This design was run with a modified .lib file in place of the original IHP SG13G2 PDK's. Gate delays, capacitances and power were changed (see the excerpt below), so these are not the results of the original IHP SG13G2. The PDK's .lef, .gds and wire RC files are unchanged.

==> src/rtl/id_ex_forward_reg.sv <==
// ID/EX pipeline register with input-side operand forwarding and bubble insertion.
// Optional bubble/flush statistics counters are enabled with `define BUBBLE_STAT_EN.
module id_ex_forward_reg #(
  parameter int DW = 32,
  parameter int AW = 5
) (
  input  logic          clk,
  input  logic          rst_n,
  input  logic          Halt,
  input  logic          Flush,
  input  logic          Load_use,
  input  logic [1:0]    conflict_A,
  input  logic [1:0]    conflict_B,
  input  logic [DW-1:0] R1_data,
  input  logic [DW-1:0] R2_data,
  input  logic [DW-1:0] MEM_ALU_result,
  input  logic [DW-1:0] WB_Read_data,
  input  logic [DW-1:0] WB_ALU_result,
  input  logic          ID_valid,
  input  logic [DW-1:0] ID_PC,
  input  logic [DW-1:0] ID_imm,
  input  logic [AW-1:0] ID_Write_Reg,
  input  logic          ID_Reg_Write,
  input  logic          ID_Sel,
  input  logic          ID_Mem_Write,
  input  logic [3:0]    ID_ALU_op,
  output logic [DW-1:0] EX_A,
  output logic [DW-1:0] EX_B,
  output logic [DW-1:0] EX_PC,
  output logic [DW-1:0] EX_imm,
  output logic [AW-1:0] EX_Write_Reg,
  output logic          EX_Reg_Write,
  output logic          EX_Sel,
  output logic          EX_Mem_Write,
  output logic          EX_valid,
  output logic [3:0]    EX_ALU_op
`ifdef BUBBLE_STAT_EN
  ,
  output logic [31:0]   Bubble_count,
  output logic [31:0]   Flush_count
`endif
);

  logic [DW-1:0] fwd_a, fwd_b;
  logic [DW-1:0] a_d, a_q, b_d, b_q, pc_d, pc_q, imm_d, imm_q;
  logic [AW-1:0] write_reg_d, write_reg_q;
  logic          reg_write_d, reg_write_q, sel_d, sel_q, mem_write_d, mem_write_q;
  logic          valid_d, valid_q;
  logic [3:0]    alu_op_d, alu_op_q;
  logic          bubble;

  always_comb begin
    unique case (conflict_A)
      2'd1:    fwd_a = MEM_ALU_result;
      2'd2:    fwd_a = WB_Read_data;
      2'd3:    fwd_a = WB_ALU_result;
      default: fwd_a = R1_data;
    endcase
    unique case (conflict_B)
      2'd1:    fwd_b = MEM_ALU_result;
      2'd2:    fwd_b = WB_Read_data;
      2'd3:    fwd_b = WB_ALU_result;
      default: fwd_b = R2_data;
    endcase
  end

  // An invalid ID slot produces the same all-zero bubble as a hazard.
  assign bubble = Flush | Load_use | ~ID_valid;

  always_comb begin
    a_d         = a_q;
    b_d         = b_q;
    pc_d        = pc_q;
    imm_d       = imm_q;
    write_reg_d = write_reg_q;
    reg_write_d = reg_write_q;
    sel_d       = sel_q;
    mem_write_d = mem_write_q;
    valid_d     = valid_q;
    alu_op_d    = alu_op_q;
    if (!Halt) begin
      if (bubble) begin
        a_d         = '0;
        b_d         = '0;
        pc_d        = '0;
        imm_d       = '0;
        write_reg_d = '0;
        reg_write_d = 1'b0;
        sel_d       = 1'b0;
        mem_write_d = 1'b0;
        valid_d     = 1'b0;
        alu_op_d    = '0;
      end else begin
        a_d         = fwd_a;
        b_d         = fwd_b;
        pc_d        = ID_PC;
        imm_d       = ID_imm;
        write_reg_d = ID_Write_Reg;
        reg_write_d = ID_Reg_Write;
        sel_d       = ID_Sel;
        mem_write_d = ID_Mem_Write;
        valid_d     = 1'b1;
        alu_op_d    = ID_ALU_op;
      end
    end
  end

  always_ff @(posedge clk or negedge rst_n) begin
    if (!rst_n) begin
      a_q         <= '0;
      b_q         <= '0;
      pc_q        <= '0;
      imm_q       <= '0;
      write_reg_q <= '0;
      reg_write_q <= 1'b0;
      sel_q       <= 1'b0;
      mem_write_q <= 1'b0;
      valid_q     <= 1'b0;
      alu_op_q    <= '0;
    end else begin
      a_q         <= a_d;
      b_q         <= b_d;
      pc_q        <= pc_d;
      imm_q       <= imm_d;
      write_reg_q <= write_reg_d;
      reg_write_q <= reg_write_d;
      sel_q       <= sel_d;
      mem_write_q <= mem_write_d;
      valid_q     <= valid_d;
      alu_op_q    <= alu_op_d;
    end
  end

  assign EX_A         = a_q;
  assign EX_B         = b_q;
  assign EX_PC        = pc_q;
  assign EX_imm       = imm_q;
  assign EX_Write_Reg = write_reg_q;
  assign EX_Reg_Write = reg_write_q;
  assign EX_Sel       = sel_q;
  assign EX_Mem_Write = mem_write_q;
  assign EX_valid     = valid_q;
  assign EX_ALU_op    = alu_op_q;

`ifdef BUBBLE_STAT_EN
  logic [31:0] bubble_count_d, bubble_count_q, flush_count_d, flush_count_q;

  // Flush takes precedence: a simultaneous load-use is charged to Flush_count only.
  always_comb begin
    bubble_count_d = bubble_count_q;
    flush_count_d  = flush_count_q;
    if (!Halt) begin
      if (Flush && flush_count_q != '1)
        flush_count_d = flush_count_q + 32'd1;
      if (Load_use && !Flush && bubble_count_q != '1)
        bubble_count_d = bubble_count_q + 32'd1;
    end
  end

  always_ff @(posedge clk or negedge rst_n) begin
    if (!rst_n) begin
      bubble_count_q <= '0;
      flush_count_q  <= '0;
    end else begin
      bubble_count_q <= bubble_count_d;
      flush_count_q  <= flush_count_d;
    end
  end

  assign Bubble_count = bubble_count_q;
  assign Flush_count  = flush_count_q;
`endif

endmodule

==> config.mk <==
export PLATFORM = ihp-sg13g2
export DESIGN_NAME = id_ex_forward_reg
export DESIGN_NICKNAME = d
export VERILOG_FILES = /design/src/rtl/id_ex_forward_reg.sv
export SDC_FILE = /design/constraint.sdc
export NUM_CORES = 1
export LEC_CHECK = 0
export BUFFER_PORTS_ARGS = -buffer_cell sg13g2_buf_2
export CORE_MARGIN = 22
export CORE_UTILIZATION = 32
export CTS_BUF_LIST = sg13g2_buf_4 sg13g2_buf_8
export DETAILED_ROUTE_END_ITERATION = 7
export GPL_ROUTABILITY_DRIVEN = 0
export LIB_FILES = /design/modified/sg13g2_stdcell_typ_1p20V_25C.lib
export MAX_ROUTING_LAYER = Metal4
export SLEW_MARGIN = 10
export SYNTH_ARGS = -nofsm -noshare
export SYNTH_HDL_FRONTEND = slang
export SYNTH_SLANG_ARGS = --single-unit
==> constraint.sdc <==
create_clock -name clk -period 1.7 [get_ports clk]
set_input_delay 0.255 -clock clk [delete_from_list [all_inputs] [get_ports clk]]
set_output_delay 0.255 -clock clk [all_outputs]
set_load 0.01 [all_outputs]
==> ihp-sg13g2_excerpts/config.mk <==
# From ihp-sg13g2/config.mk (excerpt)
# A value set with ?= is a default, which the design's own settings replace.
export DONT_USE_CELLS += \
sg13g2_lgcp_1 \
sg13g2_sighold \
sg13g2_slgcp_1 \
sg13g2_dfrbp_2
export CORE_MARGIN ?= 17.5
export PLACE_DENSITY ?= 0.65
export MIN_ROUTING_LAYER    ?= Metal2
export MAX_ROUTING_LAYER    ?= Metal5
==> ihp-sg13g2_excerpts/tech.lef <==
# From ihp-sg13g2/lef/sg13g2_tech.lef (excerpt)
LAYER Metal2
  TYPE ROUTING ;
  DIRECTION VERTICAL ;
  PITCH 0.48 ;
  WIDTH 0.20 ;
END Metal2
LAYER Metal3
  TYPE ROUTING ;
  DIRECTION HORIZONTAL ;
  PITCH 0.42 ;
  WIDTH 0.20 ;
END Metal3
LAYER Metal4
  TYPE ROUTING ;
  DIRECTION VERTICAL ;
  PITCH 0.48 ;
  WIDTH 0.20 ;
END Metal4
LAYER Metal5
  TYPE ROUTING ;
  DIRECTION HORIZONTAL ;
  PITCH 0.42 ;
  WIDTH 0.20 ;
END Metal5
# From ihp-sg13g2/lef/sg13g2_stdcell.lef (excerpt)
SITE CoreSite
  CLASS CORE ;
  SIZE 0.48 BY 3.78 ;
END CoreSite
==> ihp-sg13g2_excerpts/setRC.tcl <==
# From ihp-sg13g2/setRC.tcl (excerpt)
# kohm/um and pF/um, for estimates until the routed wires are extracted.
set_layer_rc -layer Metal2 -resistance 2.53519E-03 -capacitance 1.69121E-04
set_layer_rc -layer Metal3 -resistance 1.54329E-03 -capacitance 1.82832E-04
set_layer_rc -layer Metal4 -resistance 6.31424E-04 -capacitance 1.66454E-04
set_layer_rc -layer Metal5 -resistance 6.84051E-04 -capacitance 8.57431E-05
set_wire_rc -signal -resistance 2.07259E-03 -capacitance 1.73072E-04
set_wire_rc -clock -resistance 2.48603E-03 -capacitance 1.44812E-04
==> ihp-sg13g2_excerpts/modified/cells.lib <==
/* modified .lib: these are not the original PDK's values */
/* An excerpt, not the whole library; the values are the modified ones that the flow read. It holds,
   for a selection of cell families, the type with the most total area after synthesis of run 1. It
   also covers part of the worst setup path after synthesis of run 1. Delay tables are given for
   some arcs of that path, cut to the rows and columns near its slews and loads. Of an arc's
   conditions, only those that set its delay on the path are kept. The other tables are samples, cut
   to their first index points. Other cells, attributes and tables are omitted. */
/* /design/modified/sg13g2_stdcell_typ_1p20V_25C.lib (modified) */
library (sg13g2_stdcell_typ_1p20V_25C) {
  delay_model : table_lookup;
  capacitive_load_unit (1,pf);
  leakage_power_unit : "1pW";
  time_unit : "1ns";
  voltage_unit : "1V";
  input_threshold_pct_fall : 50;
  input_threshold_pct_rise : 50;
  nom_voltage : 1.2;
  output_threshold_pct_fall : 50;
  output_threshold_pct_rise : 50;
  slew_lower_threshold_pct_fall : 20;
  slew_lower_threshold_pct_rise : 20;
  slew_upper_threshold_pct_fall : 80;
  slew_upper_threshold_pct_rise : 80;
  power_lut_template (POWER_7x7ds1) {
    variable_1 : input_transition_time;
    variable_2 : total_output_net_capacitance;
  }
  lu_table_template (TIMING_DELAY_7x7ds1) {
    variable_1 : input_net_transition;
    variable_2 : total_output_net_capacitance;
  }
  power_lut_template (passive_POWER_7x1ds1) {
    variable_1 : input_transition_time;
  }
  cell (sg13g2_a21o_1) {
    area : 12.7008;
    cell_leakage_power : 221.614;
    pin (X) {
      direction : "output";
      function : "((A1*A2)+B1)";
      max_capacitance : 0.3;
      timing () {
        related_pin : "A2";
        timing_sense : positive_unate;
        timing_type : combinational;
        when : "!B1";
        cell_fall (TIMING_DELAY_7x7ds1) {
          index_1 ("0.0186, 0.0966");
          index_2 ("0.001, 0.0234");
          values ( \
            "0.134741, 0.221144", \
            "0.176617, 0.263902" \
          );
        }
      }
      internal_power () {
        related_pin : "B1";
        rise_power (POWER_7x7ds1) {
          index_1 ("0.0186, 0.0966");
          index_2 ("0.001, 0.0234, 0.039");
          values ( \
            "0.0061412, 0.0065501, 0.00655151", \
            "0.00579136, 0.00613839, 0.00627015" \
          );
        }
      }
    }
    pin (A1) {
      direction : "input";
      capacitance : 0.00230994;
      rise_capacitance : 0.00230348;
      fall_capacitance : 0.00231641;
    }
    pin (A2) {
      direction : "input";
      capacitance : 0.00238624;
      rise_capacitance : 0.00242368;
      fall_capacitance : 0.00234879;
    }
    pin (B1) {
      direction : "input";
      capacitance : 0.00223689;
      rise_capacitance : 0.00229157;
      fall_capacitance : 0.00218221;
    }
  }
  cell (sg13g2_and2_1) {
    area : 9.072;
    cell_leakage_power : 130.73;
    pin (X) {
      direction : "output";
      function : "(A*B)";
      max_capacitance : 0.3;
      timing () {
        related_pin : "A";
        timing_sense : positive_unate;
        timing_type : combinational;
        cell_rise (TIMING_DELAY_7x7ds1) {
          index_1 ("0.0186, 0.0966, 0.174");
          index_2 ("0.001, 0.0234");
          values ( \
            "0.0636456, 0.129679", \
            "0.0945477, 0.161515", \
            "0.114827, 0.182587" \
          );
        }
      }
    }
    pin (A) {
      direction : "input";
      capacitance : 0.00274596;
      rise_capacitance : 0.00274792;
      fall_capacitance : 0.002744;
    }
    pin (B) {
      direction : "input";
      capacitance : 0.00273901;
      rise_capacitance : 0.00279666;
      fall_capacitance : 0.00268136;
    }
  }
  cell (sg13g2_buf_2) {
    area : 9.072;
    pin (X) {
      direction : "output";
      function : "A";
      max_capacitance : 0.6;
      timing () {
        related_pin : "A";
        timing_sense : positive_unate;
        timing_type : combinational;
        cell_rise (TIMING_DELAY_7x7ds1) {
          index_1 ("0.0186, 0.0966, 0.174");
          index_2 ("0.001, 0.0468, 0.078, 0.1296");
          values ( \
            "0.0650392, 0.146394, 0.197162, 0.280625", \
            "0.10847, 0.191079, 0.24179, 0.325196", \
            "0.13657, 0.220898, 0.271687, 0.355195" \
          );
        }
      }
    }
    pin (A) {
      direction : "input";
      capacitance : 0.00288119;
      rise_capacitance : 0.0029293;
      fall_capacitance : 0.00283307;
    }
  }
  cell (sg13g2_buf_8) {
    area : 23.5872;
    cell_leakage_power : 907.424;
    pin (X) {
      direction : "output";
      function : "A";
      max_capacitance : 2.4;
    }
    pin (A) {
      direction : "input";
      capacitance : 0.00942236;
      rise_capacitance : 0.00957974;
      fall_capacitance : 0.00926499;
    }
  }
  cell (sg13g2_dfrbpq_1) {
    area : 48.9888;
    cell_leakage_power : 474.78;
    pin (Q) {
      direction : "output";
      function : "IQ";
      max_capacitance : 0.3;
      timing () {
        related_pin : "CLK";
        timing_sense : non_unate;
        timing_type : rising_edge;
        cell_rise (TIMING_DELAY_7x7ds1) {
          index_1 ("0.0186, 0.0966, 0.174");
          index_2 ("0.001, 0.0234");
          values ( \
            "0.121923, 0.172814", \
            "0.151229, 0.202568", \
            "0.171251, 0.222495" \
          );
        }
      }
    }
    pin (CLK) {
      direction : "input";
      capacitance : 0.00216035;
      rise_capacitance : 0.00231609;
      fall_capacitance : 0.00197865;
      internal_power () {
        rise_power (passive_POWER_7x1ds1) {
          index_1 ("0.0186, 0.0966, 0.174");
          values ( \
            "0.0121515, 0.0117266, 0.0117556" \
          );
        }
      }
    }
    pin (D) {
      direction : "input";
      capacitance : 0.0011073;
      rise_capacitance : 0.00109943;
      fall_capacitance : 0.00111518;
    }
    pin (RESET_B) {
      direction : "input";
      capacitance : 0.00396759;
      rise_capacitance : 0.00397534;
      fall_capacitance : 0.00396114;
    }
    ff (IQ,IQN) {
      clear : "RESET_B'";
      clocked_on : "CLK";
      next_state : "D";
    }
  }
  cell (sg13g2_inv_1) {
    area : 5.4432;
    cell_leakage_power : 74.9738;
    pin (Y) {
      direction : "output";
      function : "!(A)";
      max_capacitance : 0.3;
      timing () {
        related_pin : "A";
        timing_sense : negative_unate;
        timing_type : combinational;
        cell_rise (TIMING_DELAY_7x7ds1) {
          index_1 ("0.0186, 0.0966");
          index_2 ("0.001, 0.0234");
          values ( \
            "0.0242663, 0.100178", \
            "0.0470034, 0.150307" \
          );
        }
      }
    }
    pin (A) {
      direction : "input";
      capacitance : 0.0028101;
      rise_capacitance : 0.00286082;
      fall_capacitance : 0.0027594;
    }
  }
  cell (sg13g2_mux4_1) {
    area : 38.1024;
    cell_leakage_power : 836.955;
    pin (X) {
      direction : "output";
      function : "(A0*(!S0*!S1))+(A1*(S0*!S1))+(A2*(!S0*S1))+(A3*(S0*S1))";
      max_capacitance : 0.3;
      timing () {
        related_pin : "S0";
        timing_sense : negative_unate;
        timing_type : combinational;
        when : "(A2 * !A3 * S1)";
        cell_fall (TIMING_DELAY_7x7ds1) {
          index_1 ("0.174, 0.3294");
          index_2 ("0.001, 0.0234");
          values ( \
            "0.205151, 0.268916", \
            "0.23451, 0.298124" \
          );
        }
      }
      internal_power () {
        related_pin : "S1";
        rise_power (POWER_7x7ds1) {
          index_1 ("0.0186, 0.0966");
          index_2 ("0.001, 0.0234, 0.039");
          values ( \
            "0.00936995, 0.00974694, 0.00980453", \
            "0.00973964, 0.0101963, 0.0102262" \
          );
        }
      }
    }
    pin (A0) {
      direction : "input";
      capacitance : 0.00255981;
      rise_capacitance : 0.00259981;
      fall_capacitance : 0.00251981;
    }
    pin (A1) {
      direction : "input";
      capacitance : 0.00253896;
      rise_capacitance : 0.00257651;
      fall_capacitance : 0.00250142;
    }
    pin (A2) {
      direction : "input";
      capacitance : 0.00255857;
      rise_capacitance : 0.00259698;
      fall_capacitance : 0.00252016;
    }
    pin (A3) {
      direction : "input";
      capacitance : 0.00261539;
      rise_capacitance : 0.00265272;
      fall_capacitance : 0.00257804;
    }
    pin (S0) {
      direction : "input";
      capacitance : 0.00758888;
      rise_capacitance : 0.00904421;
      fall_capacitance : 0.00613355;
    }
    pin (S1) {
      direction : "input";
      capacitance : 0.00461661;
      rise_capacitance : 0.00466744;
      fall_capacitance : 0.00456578;
    }
  }
  cell (sg13g2_nor4_2) {
    area : 21.7728;
    cell_leakage_power : 267.377;
    pin (Y) {
      direction : "output";
      function : "!(A+B+C+D)";
      max_capacitance : 0.6;
      timing () {
        related_pin : "A";
        timing_sense : negative_unate;
        timing_type : combinational;
        cell_rise (TIMING_DELAY_7x7ds1) {
          index_1 ("0.0186, 0.0966");
          index_2 ("0.001, 0.0468, 0.078");
          values ( \
            "0.124548, 0.432448, 0.638953", \
            "0.153059, 0.461574, 0.668821" \
          );
        }
      }
    }
    pin (A) {
      direction : "input";
      capacitance : 0.00454952;
      rise_capacitance : 0.00449696;
      fall_capacitance : 0.00460207;
    }
    pin (B) {
      direction : "input";
      capacitance : 0.00451656;
      rise_capacitance : 0.00450285;
      fall_capacitance : 0.00453026;
    }
    pin (C) {
      direction : "input";
      capacitance : 0.00448093;
      rise_capacitance : 0.00450312;
      fall_capacitance : 0.00445874;
    }
    pin (D) {
      direction : "input";
      capacitance : 0.00437184;
      rise_capacitance : 0.00451776;
      fall_capacitance : 0.00422592;
    }
  }
}
# results with the modified .lib
Yosys cells after proc, flatten, opt, wreduce, memory -nomap -nowiden
Index checks and enable logic that the tools add are counted.
{"block": "totals", "regBits": 141, "in_bits": 246, "out_inout_bits": 141}
{"block": "classes", "eq_ne": 6, "mux": 12, "n_bitwise": 3}
{"cell": "one-hot mux 32 bit (3 select lines)", "count": 2}
{"cell": "two-way mux 32 bit", "count": 4}
{"cell": "== test 2 bit (second input constant)", "count": 4}
{"cell": "two-way mux 5 bit", "count": 1}
{"cell": "== test 2 x 1 -> 1 bit (second input constant)", "count": 2}
{"cell": "two-way mux 1 bit", "count": 4}
{"cell": "two-way mux 4 bit", "count": 1}
{"cell": "OR 1 bit", "count": 2}
{"cell": "inverter 1 bit", "count": 1}

Logic depth before layout (Yosys ltp)
Gate-level depths: netlist of run 1.
{"block": "logic_depth", "depth_word": 3, "mapped_depth": 6, "ltp_nobuf": 3}

Least setup slack after synthesis of run 1
OpenSTA, ideal clock, no wires.
{"block": "synth_path", "path_type": "input to register", "start": "input conflict_A[1]", "end": "register a_q[0], in the netlist EX_A[0]", "arrival_time_ps": 965, "required_ps": 1605, "path_slack_ps": 640, "path_stages": 4, "cell_sequence": "buf_2 -> buf_2 -> mux4_1 -> a21o_1"}
{"block": "synth_via", "elab_chain_cells": 3, "word_cells_on_any_way": 5, "classes_between": "eq/ne (3); mux (2)"}
{"item": "from (decl)", "line": "12", "text": "input logic [1:0] conflict_A,"}
{"item": "== test 2 bit / == test 2 x 1 -> 1 bit (equally long branches)", "line": "53", "text": "unique case (conflict_A)"}
{"item": "one-hot mux 32 bit (3 select lines) *", "line": "53"}
{"item": "two-way mux 32 bit *", "line": "82", "text": "if (bubble) begin"}
{"item": "to (signal assigned)", "line": "110", "text": "a_q <= '0;"}
{"item": "to (signal assigned)", "line": "121", "text": "a_q <= a_d;"}
{"item": "to (decl)", "line": "45", "text": "logic [DW-1:0] a_d, a_q, b_d, b_q, pc_d, pc_q, imm_d, imm_q;"}
Mark *: on every way between the ends. The rest lies on a longest branch, timed or not.
A chain may end at the register's enable or synchronous reset.

Cells and area after synthesis of run 1, for the excerpt's cell types
{"cell_type": "dfrbpq_1", "count": 141, "area_um2": 6907.4}
{"cell_type": "mux4_1", "count": 64, "area_um2": 2438.6}
{"cell_type": "a21o_1", "count": 141, "area_um2": 1790.8}
{"cell_type": "and2_1", "count": 140, "area_um2": 1270.1}
{"cell_type": "buf_8", "count": 9, "area_um2": 212.3}
{"cell_type": "buf_2", "count": 18, "area_um2": 163.3}
{"cell_type": "nor4_2", "count": 1, "area_um2": 21.8}
{"cell_type": "inv_1", "count": 1, "area_um2": 5.4}
{"cell_type": "types not in the excerpt (3)", "count": 21, "area_um2": 205.0}
{"cell_type": "all cells", "count": 536, "area_um2": 13014.7}

Slew, load and delay along the worst setup path after synthesis of run 1
OpenSTA, ideal clock, no wires.
{"block": "synth_path_start", "path_type": "input to register", "port_arrival_ns": 0.2550}
{"cell_type": "buf_2", "pins": "A to X", "edges": "rise to rise", "input_transition_ns": 0.0000, "fanout": 5, "output_load_pF": 0.0269, "arc_delay_ns": 0.1005, "t_out_ns": 0.3555}
{"cell_type": "buf_2", "pins": "A to X", "edges": "rise to rise", "input_transition_ns": 0.0752, "fanout": 10, "output_load_pF": 0.0904, "arc_delay_ns": 0.2497, "t_out_ns": 0.6052}
{"cell_type": "mux4_1", "pins": "S0 to X", "edges": "rise to fall", "input_transition_ns": 0.2231, "fanout": 1, "output_load_pF": 0.0024, "arc_delay_ns": 0.2183, "t_out_ns": 0.8234}
{"cell_type": "a21o_1", "pins": "A2 to X", "edges": "fall to fall", "input_transition_ns": 0.0313, "fanout": 1, "output_load_pF": 0.0011, "arc_delay_ns": 0.1420, "t_out_ns": 0.9654}
{"block": "synth_path_end", "arrival_time_ns": 0.9654, "required_ns": 1.6054, "path_slack_ns": 0.6400}

# results with the modified .lib
==> results of run 1 <==
## state kept, by name, summed over array words and instances, names as in the netlist
name,flops
EX_A,32
EX_PC,32
EX_Reg_Write,1
EX_Mem_Write,1
EX_imm,32
EX_Write_Reg,5
EX_valid,1
EX_ALU_op,4
EX_B,32
EX_Sel,1
## final cells by class
class | count | share of cell area (%)
clock inverter | 13 | 0.392
clock buffer | 49 | 6.41
sequential | 141 | 38.3
timing repair buffer | 488 | 24.3
inverter | 1 | 0.0302
multi-input combinational | 346 | 30.6
## routing by layer
metal | up-vias | global-route usage (%)
Metal1 | 3109 | -
Metal2 | 2908 | 20.1
Metal3 | 50 | 14.7
Metal4 | 0 | 0
Metal5 | - | -
## report_power, final
group	total, W	switching (W)	internal [W]
Combinational	0.000851	0.000356	0.000495
Clock	0.00287	0.00108	0.00179
Sequential	0.00516	0.0000410	0.00512
## cell families (layout without fill, tap and decap cells)
group | Yosys count | in the layout | synth area share (%)
compound gates | 141 | 141 | 13.8
flops | 141 | 141 | 53.1
simple gates | 141 | 141 | 9.93
mux | 64 | 64 | 18.7
buf+inv | 49 | 551 | 4.50
## worst max-delay path by stage
stage	end	slack [ns]	depth (start not counted)
final	EX_imm[22]	0.53	8
after floorplan	EX_A[0]	0.64	4
after CTS	EX_imm[22]	0.56	8
after global placement	EX_A[6]	0.26	6
after global routing	EX_imm[22]	0.50	8
after detailed placement	EX_imm[22]	0.17	8
## critical path: stages
cell and delay (ns):
buf_2 0.10, nor4_2 0.24, buf_8 0.17, buf_8 0.10, buf_4 0.10, buf_1 0.19, buf_1 0.14, a21o_1 0.14
## placed cells by master, fill, tap and decap left out
cell type  instances
buf_2            402
dfrbpq_1         141
a21o_1           141
and2_1           140
buf_1             78
mux4_1            64
buf_8             55
inv_1             14
buf_4              2
nor4_2             1
## through the flow
| step | util [%] | cell area, µm² | hold slack (ns) | power [W] | instances |
|---|---|---|---|---|---|
| 5_1_grt | 44.8 | 18000 | 0.0582 | 0.00916 | 1038 |
| 3_5_place_dp | 41.7 | 16800 | 0.307 | 0.00606 | 976 |
| 4_1_cts | 44.8 | 18000 | 0.0764 | 0.00892 | 1038 |
| 2_1_floorplan | - | 13000 | 0.311 | 0.00562 | 536 |
| 3_3_place_gp | 41.7 | 16800 | 0.301 | 0.00605 | 972 |
| 6_report | 44.8 | 18000 | 0.100 | 0.00887 | 1038 |
==> impl_metrics.ini, run 1 <==
[global_route]
grt_util_all_layers_pct = 11.9
grt-ovfl-total = 0
grt_max_degree = 17
grt_first_pass_wirelength_mm = 56.9
antenna_found_initial = 0
grt_pass1_vias = 6904

[detailed_routing]
firstDrtPassIters = 4
drc = 0
vias = 6067
viasPerCell = 5.84
wl_metal2_mm = 20.8
ant_nets = 0
wl_mm = 40.0
wl_per_cell_um = 38.5
routed.top_layer = Metal4
drt_iter0_drc = 243
metal3_length_mm = 19.0
metal4_length_um = 223

[final_layout]
antenna_cells = 0
syn_to_final_growth_pct = 38.6
drive_above_1_share_pct = 44.3
multi_input_area_um2 = 5520
nFillCells = 2369
layout.nets = 1273
regArea_um2 = 6910

[clock_tree]
cts_root_buf = buf_8
cts_setup_buffers = 0
cts_resized = 0
cts-htree-levels = 5
cts.clk_slew.worst_paths_ns = 0.03
cts_buffers = 49
clock-sinks = 141
cts_hold_buf = 0
cts_tree = done
clockBufferDepth = 3
clk_latency_ns = 0.37

[timing]
finalSetupTns_ns = 0
fin_skew_ns = 0
period_minus_slack_ns = 1.17
slew_headroom_pct = 86.9
finalSetupViolCount = 0
max_freq_mhz = 855
rsz0062_at_grt = no
finalCritPeriodShare_pct = 68.8
worst_pin_slew_ns = 0.328
hold_viol = 0
setup_ws_ns = 0.531
drv_fanout = 1
slew_viol_final = 0

[flow_run]
maxCapViolCount = 0

[setup_path]
required_ns = 1.97
path_class = in2reg
worst-endpoint-arrival_ns = 1.44
reg2reg_setup_slack_ns = 1.24
path_max_fanout = 8
end_kind = flip-flop
startpoint_type = primary input
startpoint = Halt
r2r-end = EX_B[3]
rr_worst_depth = 2
r2r-start = EX_B[3]

[placed_design]
io_buffers = 386
dpl_worst_slack_ns = 0.173
place_hpwl_mm = 33.2

[outcome]
violations = fanout limit
status = finished with violations

[floorplan]
ios = 387
die_x_um = 246
nWellTaps = 0
core_area_um2 = 40300
dieArea_um2 = 60400
die-height_um = 246
rows = 53
start_util_pct = 32.3

[worst_hold_path]
worst_hold_path.endpoint = EX_imm[3]
min_from = ID_imm[3]
hold_class = in2reg
hold_depth = 2

[logic_synthesis]
postSynthCellCount = 536
synth_top_area_share_pct = 53.1
synth.ff_latch_count = 141
syn_area_um2 = 13000
yosysWarnings = 1
synthTopCellsByCount = a21o_1 (141), dfrbpq_1 (141), and2_1 (140), mux4_1 (64)
syn_nets = 782
synthTopCellsByArea = dfrbpq_1 (53%), mux4_1 (19%), a21o_1 (14%)
synth_ff_type = dfrbpq_1
synth_cell_types = 11
synth_area_per_cell_um2 = 24.3
synth-seq-area-share_pct = 53.1
yosysTopAreaCell = dfrbpq_1

[pwr]
peakVddDrop_mv = 7.59
leakagePower_nw = 1790
p_per_area_nw_per_um2 = 492
Power figures use the tool's default switching activity.
==> run 2, diff against run 1 <==
Clock period 1.7 ns to 1.1 ns, I/O delays scaled along.
# results with the modified .lib
==> run 2 against run 1 <==
  * The run still ends with fanout limit unresolved
  * Clock power is 55% higher
  * First-iteration DRC count is 0.82% higher
  * Routed wire length is 5.4% higher
  * Total power is 58% higher
  * Sequential power is 54% higher
  * Cell count is 7.2% higher
  * Core utilization is 5.4 points higher
  * Sequential share of layout area is 4.1 points lower
  * Clock skew stayed put
==> impl_metrics.ini, run 2 (synthesized netlist as in run 1, its figures left out) <==
[setup_path]
cpPeakStageDelay_ns = 0.21
crit_buf_inv = 5
cp_cell_sequence = buf_2, nor4_2, buf_8, buf_16, buf_4, buf_1, a21o_1
worst-endpoint-arrival_ns = 1.23
end_kind = flip-flop
critical_path.slowest_cell = nor4_2
path_max_fanout = 8
cpLargestDelayFamily = buffers and inverters
required_ns = 1.37
startpoint_type = primary input
path_class = in2reg

[placed_design]
io_buffers = 386
place_hpwl_mm = 33.2
numPlacedInstances = 980

[global_route]
grt_first_pass_wirelength_mm = 58.8
antenna_found_initial = 0
grt-ovfl-total = 0
grt_pass1_vias = 7137
grt_max_degree = 17
grt_util_all_layers_pct = 12.2

[worst_hold_path]
hold_class = in2reg

[clock_tree]
clk_latency_ns = 0.37
cts_root_buf = buf_8
clock-sinks = 141
cts_resized = 0
cts_buffers = 49
cts-htree-levels = 5
cts_tree = done
clockBufferDepth = 3
cts.clk_slew.worst_paths_ns = 0.03
cts_setup_buffers = 0

[outcome]
violations = fanout limit
status = finished with violations

[detailed_routing]
vias = 6446
wl_per_cell_um = 37.9
firstDrtPassIters = 4
drc = 0
wl_mm = 42.2
drt_iter0_drc = 245
viasPerCell = 5.79
ant_nets = 0

[pwr]
power_frac_clock_pct = 31.8
peakVddDrop_mv = 11.4
p_switching_w = 0.00236
p_per_area_nw_per_um2 = 694
p_int_w = 0.0117
combPwrFrac_pct = 11.4
swShare_pct = 16.8
power.share.sequential_pct = 56.8
leakagePower_nw = 1720

[timing]
worst_pin_slew_ns = 0.235
max_freq_mhz = 1040
finalCritPeriodShare_pct = 87.5
slew_headroom_pct = 90.6
finalSetupViolCount = 0
fin_skew_ns = 0
rsz0062_at_grt = no
holdWs_ns = 0.0289
period_minus_slack_ns = 0.962
hold_viol = 0
drv_fanout = 1
slew_viol_final = 0

[floorplan]
rows = 53
nWellTaps = 0
dieArea_um2 = 60400
start_util_pct = 32.3
ios = 387
die_x_um = 246
die-height_um = 246
core_area_um2 = 40300

[final_layout]
layout.nets = 1348
final_core_util_pct = 50.2
stdcell_count = 1113
final_cell_mix = buf_2 (400), dfrbpq_1 (141), a21o_1 (141), and2_1 (140), buf_8 (92)
syn_to_final_growth_pct = 55.4
antenna_cells = 0
nFillCells = 2182
final_common_cell = buf_2
drive_above_1_share_pct = 45.8

[flow_run]
maxCapViolCount = 0
[run 2: metrics by stage]
| stage | power, W | setup slack [ns] | area (µm²) | TNS [ns] |
|---|---|---|---|---|
| after floorplan | 0.00869 | 0.130 | 13000 | 0 |
| after detailed placement | 0.00950 | -0.233 | 17800 | -2.90 |
| final | 0.0140 | 0.138 | 20200 | 0 |
| after global routing | 0.0145 | 0.121 | 20200 | 0 |
| after global placement | 0.00948 | -0.111 | 17800 | -2.09 |
| after CTS | 0.0140 | 0.157 | 19800 | 0 |
[run 2: power by group through the flow]
stage | sequential (W) | clock [W] | combinational (W)
6_report | 0.00797 | 0.00445 | 0.00160
5_1_grt | 0.00798 | 0.00479 | 0.00170
4_1_cts | 0.00797 | 0.00452 | 0.00155
3_5_place_dp | 0.00804 | 0 | 0.00146
3_3_place_gp | 0.00804 | 0 | 0.00145
2_1_floorplan | 0.00807 | 0 | 0.000623
[run 2: path summary, 6_finish.rpt]
kind / startpoint / end / slack, ns / cells past startpoint
worst max-delay path: Flush / EX_A[27] / 0.14 / 7
worst min-delay path: ID_PC[12] / EX_PC[12] / 0.03 / 2
worst max register to register: EX_PC[1] / EX_PC[1] / 0.63 / 2
worst min register to register: EX_valid / EX_valid / 0.31 / 1
max in group asynchronous: rst_n / EX_imm[24] / 0.64 / 4
min in group asynchronous: rst_n / EX_PC[18] / 0.04 / 1
[run 2: what timing repair did]
action | CTS | global route
endpoints found under the setup margin | 0 | 0
hold buffers | 45 | 26
endpoints found under the hold margin | 45 | 26
[run 2: area by class of cell]
cell class,count,area (µm²),area share (%)
clock inverter,13,70.8,0.350
multi-input combinational,346,5520,27.3
inverter,1,5.44,0.0269
timing repair buffer,563,6560,32.4
sequential,141,6910,34.2
clock buffer,49,1160,5.72
[run 2: routing by layer]
metal,GRT usage [%],wire [µm],part of all wire [%]
Metal2,21.3,22600,54
Metal3,14.5,19100,45
Metal4,0.143,485,1.2
Metal5,-,0,0
==> run 3, diff against run 2 <==
Settings changed: CORE_ASPECT_RATIO set to 0.7.
# results with the modified .lib
==> run 3 against run 2 <==
  * Global-route usage about the same
  * First-iteration DRC count decreased by 3.3%
  * Largest power group unchanged
  * Critical path type is now reg2out
  * Routed wire length increased by 0.35%
  * Highest routed layer unchanged
  * Clock skew unchanged
  * The flow still finishes with violations (fanout limit)
  * Sequential power about the same
  * Count of clock-buffer cells in the layout unchanged
  * Worst setup slack improved by 0.11 ns
==> impl_metrics.ini, run 3 (synthesized netlist as in run 1, its figures left out) <==
[setup_path]
cp_cell_sequence = buf_2
path_max_fanout = 2
worst-endpoint-arrival_ns = 0.68
required_ns = 0.94
r2r-start = EX_B[1]
r2r-end = EX_B[1]
crit_buf_inv = 1
end_kind = output port
rr_worst_depth = 2
startpoint_type = flip-flop
critical_path.slowest_cell = dfrbpq_1
cpLargestDelayFamily = flip-flops
path_class = reg2out
reg2reg_setup_slack_ns = 0.61
cpPeakStageDelay_ns = 0.19

[final_layout]
final_core_util_pct = 49.5
drive_above_1_share_pct = 43.8
design_area_um2 = 19800
syn_to_final_growth_pct = 52.3
final_common_cell = buf_2
stdcell_count = 1129
final_cell_mix = buf_2 (408), dfrbpq_1 (141), a21o_1 (141), and2_1 (140), buf_8 (80)
antenna_cells = 0
layout.nets = 1364
nFillCells = 2190

[floorplan]
core_area_um2 = 40100
dieArea_um2 = 60600
ios = 387
rows = 44
start_util_pct = 32.5
die_x_um = 285
nWellTaps = 0
die-height_um = 213

[timing]
finalSetupViolCount = 0
max_freq_mhz = 1180
rsz0062_at_grt = no
drv_fanout = 1
period_minus_slack_ns = 0.849
finalSetupTns_ns = 0
fin_skew_ns = 0
slew_headroom_pct = 88.7
slew_viol_final = 0
worst_pin_slew_ns = 0.283
finalCritPeriodShare_pct = 77.1
hold_viol = 0

[detailed_routing]
firstDrtPassIters = 4
drc = 0
drt_iter0_drc = 237
wl_per_cell_um = 37.5
ant_nets = 0
vias = 6528
viasPerCell = 5.78
wl_mm = 42.3

[clock_tree]
clock-sinks = 141
cts_buffers = 49
clk_latency_ns = 0.36
cts_hold_buf = 39
cts-htree-levels = 5
cts_setup_buffers = 0
cts_tree = done
cts.clk_slew.worst_paths_ns = 0.03
cts_root_buf = buf_8
clockBufferDepth = 3
cts_resized = 0

[placed_design]
numPlacedInstances = 1002
place_hpwl_mm = 34.6
dpl_cell_area_um2 = 17500
io_buffers = 386

[outcome]
violations = fanout limit
status = finished with violations

[pwr]
p_switching_w = 0.00231
power.share.sequential_pct = 57.3
p_per_area_nw_per_um2 = 702
p_int_w = 0.0116
swShare_pct = 16.6
peakVddDrop_mv = 14.5
power_w = 0.0139
power_frac_clock_pct = 31.6
combPwrFrac_pct = 11.0
leakagePower_nw = 1720

[global_route]
grt_first_pass_wirelength_mm = 58.8
grt_pass1_vias = 7300
grt-ovfl-total = 0
grt_max_degree = 17
grt_util_all_layers_pct = 12.2
antenna_found_initial = 0

[worst_hold_path]
worst_hold_path.endpoint = EX_imm[30]
min_from = ID_imm[30]
hold_class = in2reg
hold_depth = 2

[flow_run]
maxCapViolCount = 0
-- run 3: cell count changes in the layout (fill, tap and decap cells not counted), sizes merged --
cell,previous run,this run
buf,541,563
dlygate4sd3,71,65
-- run 3: worst max path at each step --
stage | startpoint | endpoint | cells after the start | slack (ns)
after CTS | EX_B[1] | EX_B[1] | 1 | 0.20
final | EX_B[1] | EX_B[1] | 1 | 0.25
after detailed placement | Flush | EX_PC[31] | 6 | -0.11
after global placement | Flush | EX_imm[0] | 6 | -0.08
after global routing | EX_B[1] | EX_B[1] | 1 | 0.16
after floorplan | conflict_A[1] | EX_A[0] | 4 | 0.13
-- run 3: per-stage QoR --
step / hold slack, ns / setup slack (ns)
3_5_place_dp: 0.315 / -0.112
6_report: 0.0287 / 0.251
3_3_place_gp: 0.312 / -0.0768
2_1_floorplan: 0.241 / 0.130
5_1_grt: 0.00153 / 0.162
4_1_cts: 0.000105 / 0.202
-- run 3: layout make-up --
class	count	area (µm²)	area share [%]
multi-input combinational	346	5520	27.8
inverter	1	5.44	0.0275
clock buffer	49	1160	5.83
sequential	141	6910	34.8
clock inverter	13	70.8	0.357
timing repair buffer	579	6170	31.1
-- run 3: power by group through the flow --
stage / logic [W] / registers (W) / clock network [W]
finish: 0.00154 / 0.00798 / 0.00440
global route: 0.00164 / 0.00798 / 0.00475
CTS: 0.00149 / 0.00797 / 0.00450
detailed placement: 0.00141 / 0.00804 / 0
global placement: 0.00140 / 0.00804 / 0
floorplan: 0.000623 / 0.00807 / 0
-- run 3: layer usage --
| metal | wire (µm) | global-route usage (%) | share of wire, % |
|---|---|---|---|
| Metal5 | 0 | - | 0 |
| Metal4 | 726 | 0.223 | 1.7 |
| Metal3 | 20100 | 15.3 | 48 |
| Metal2 | 21400 | 20.1 | 51 |
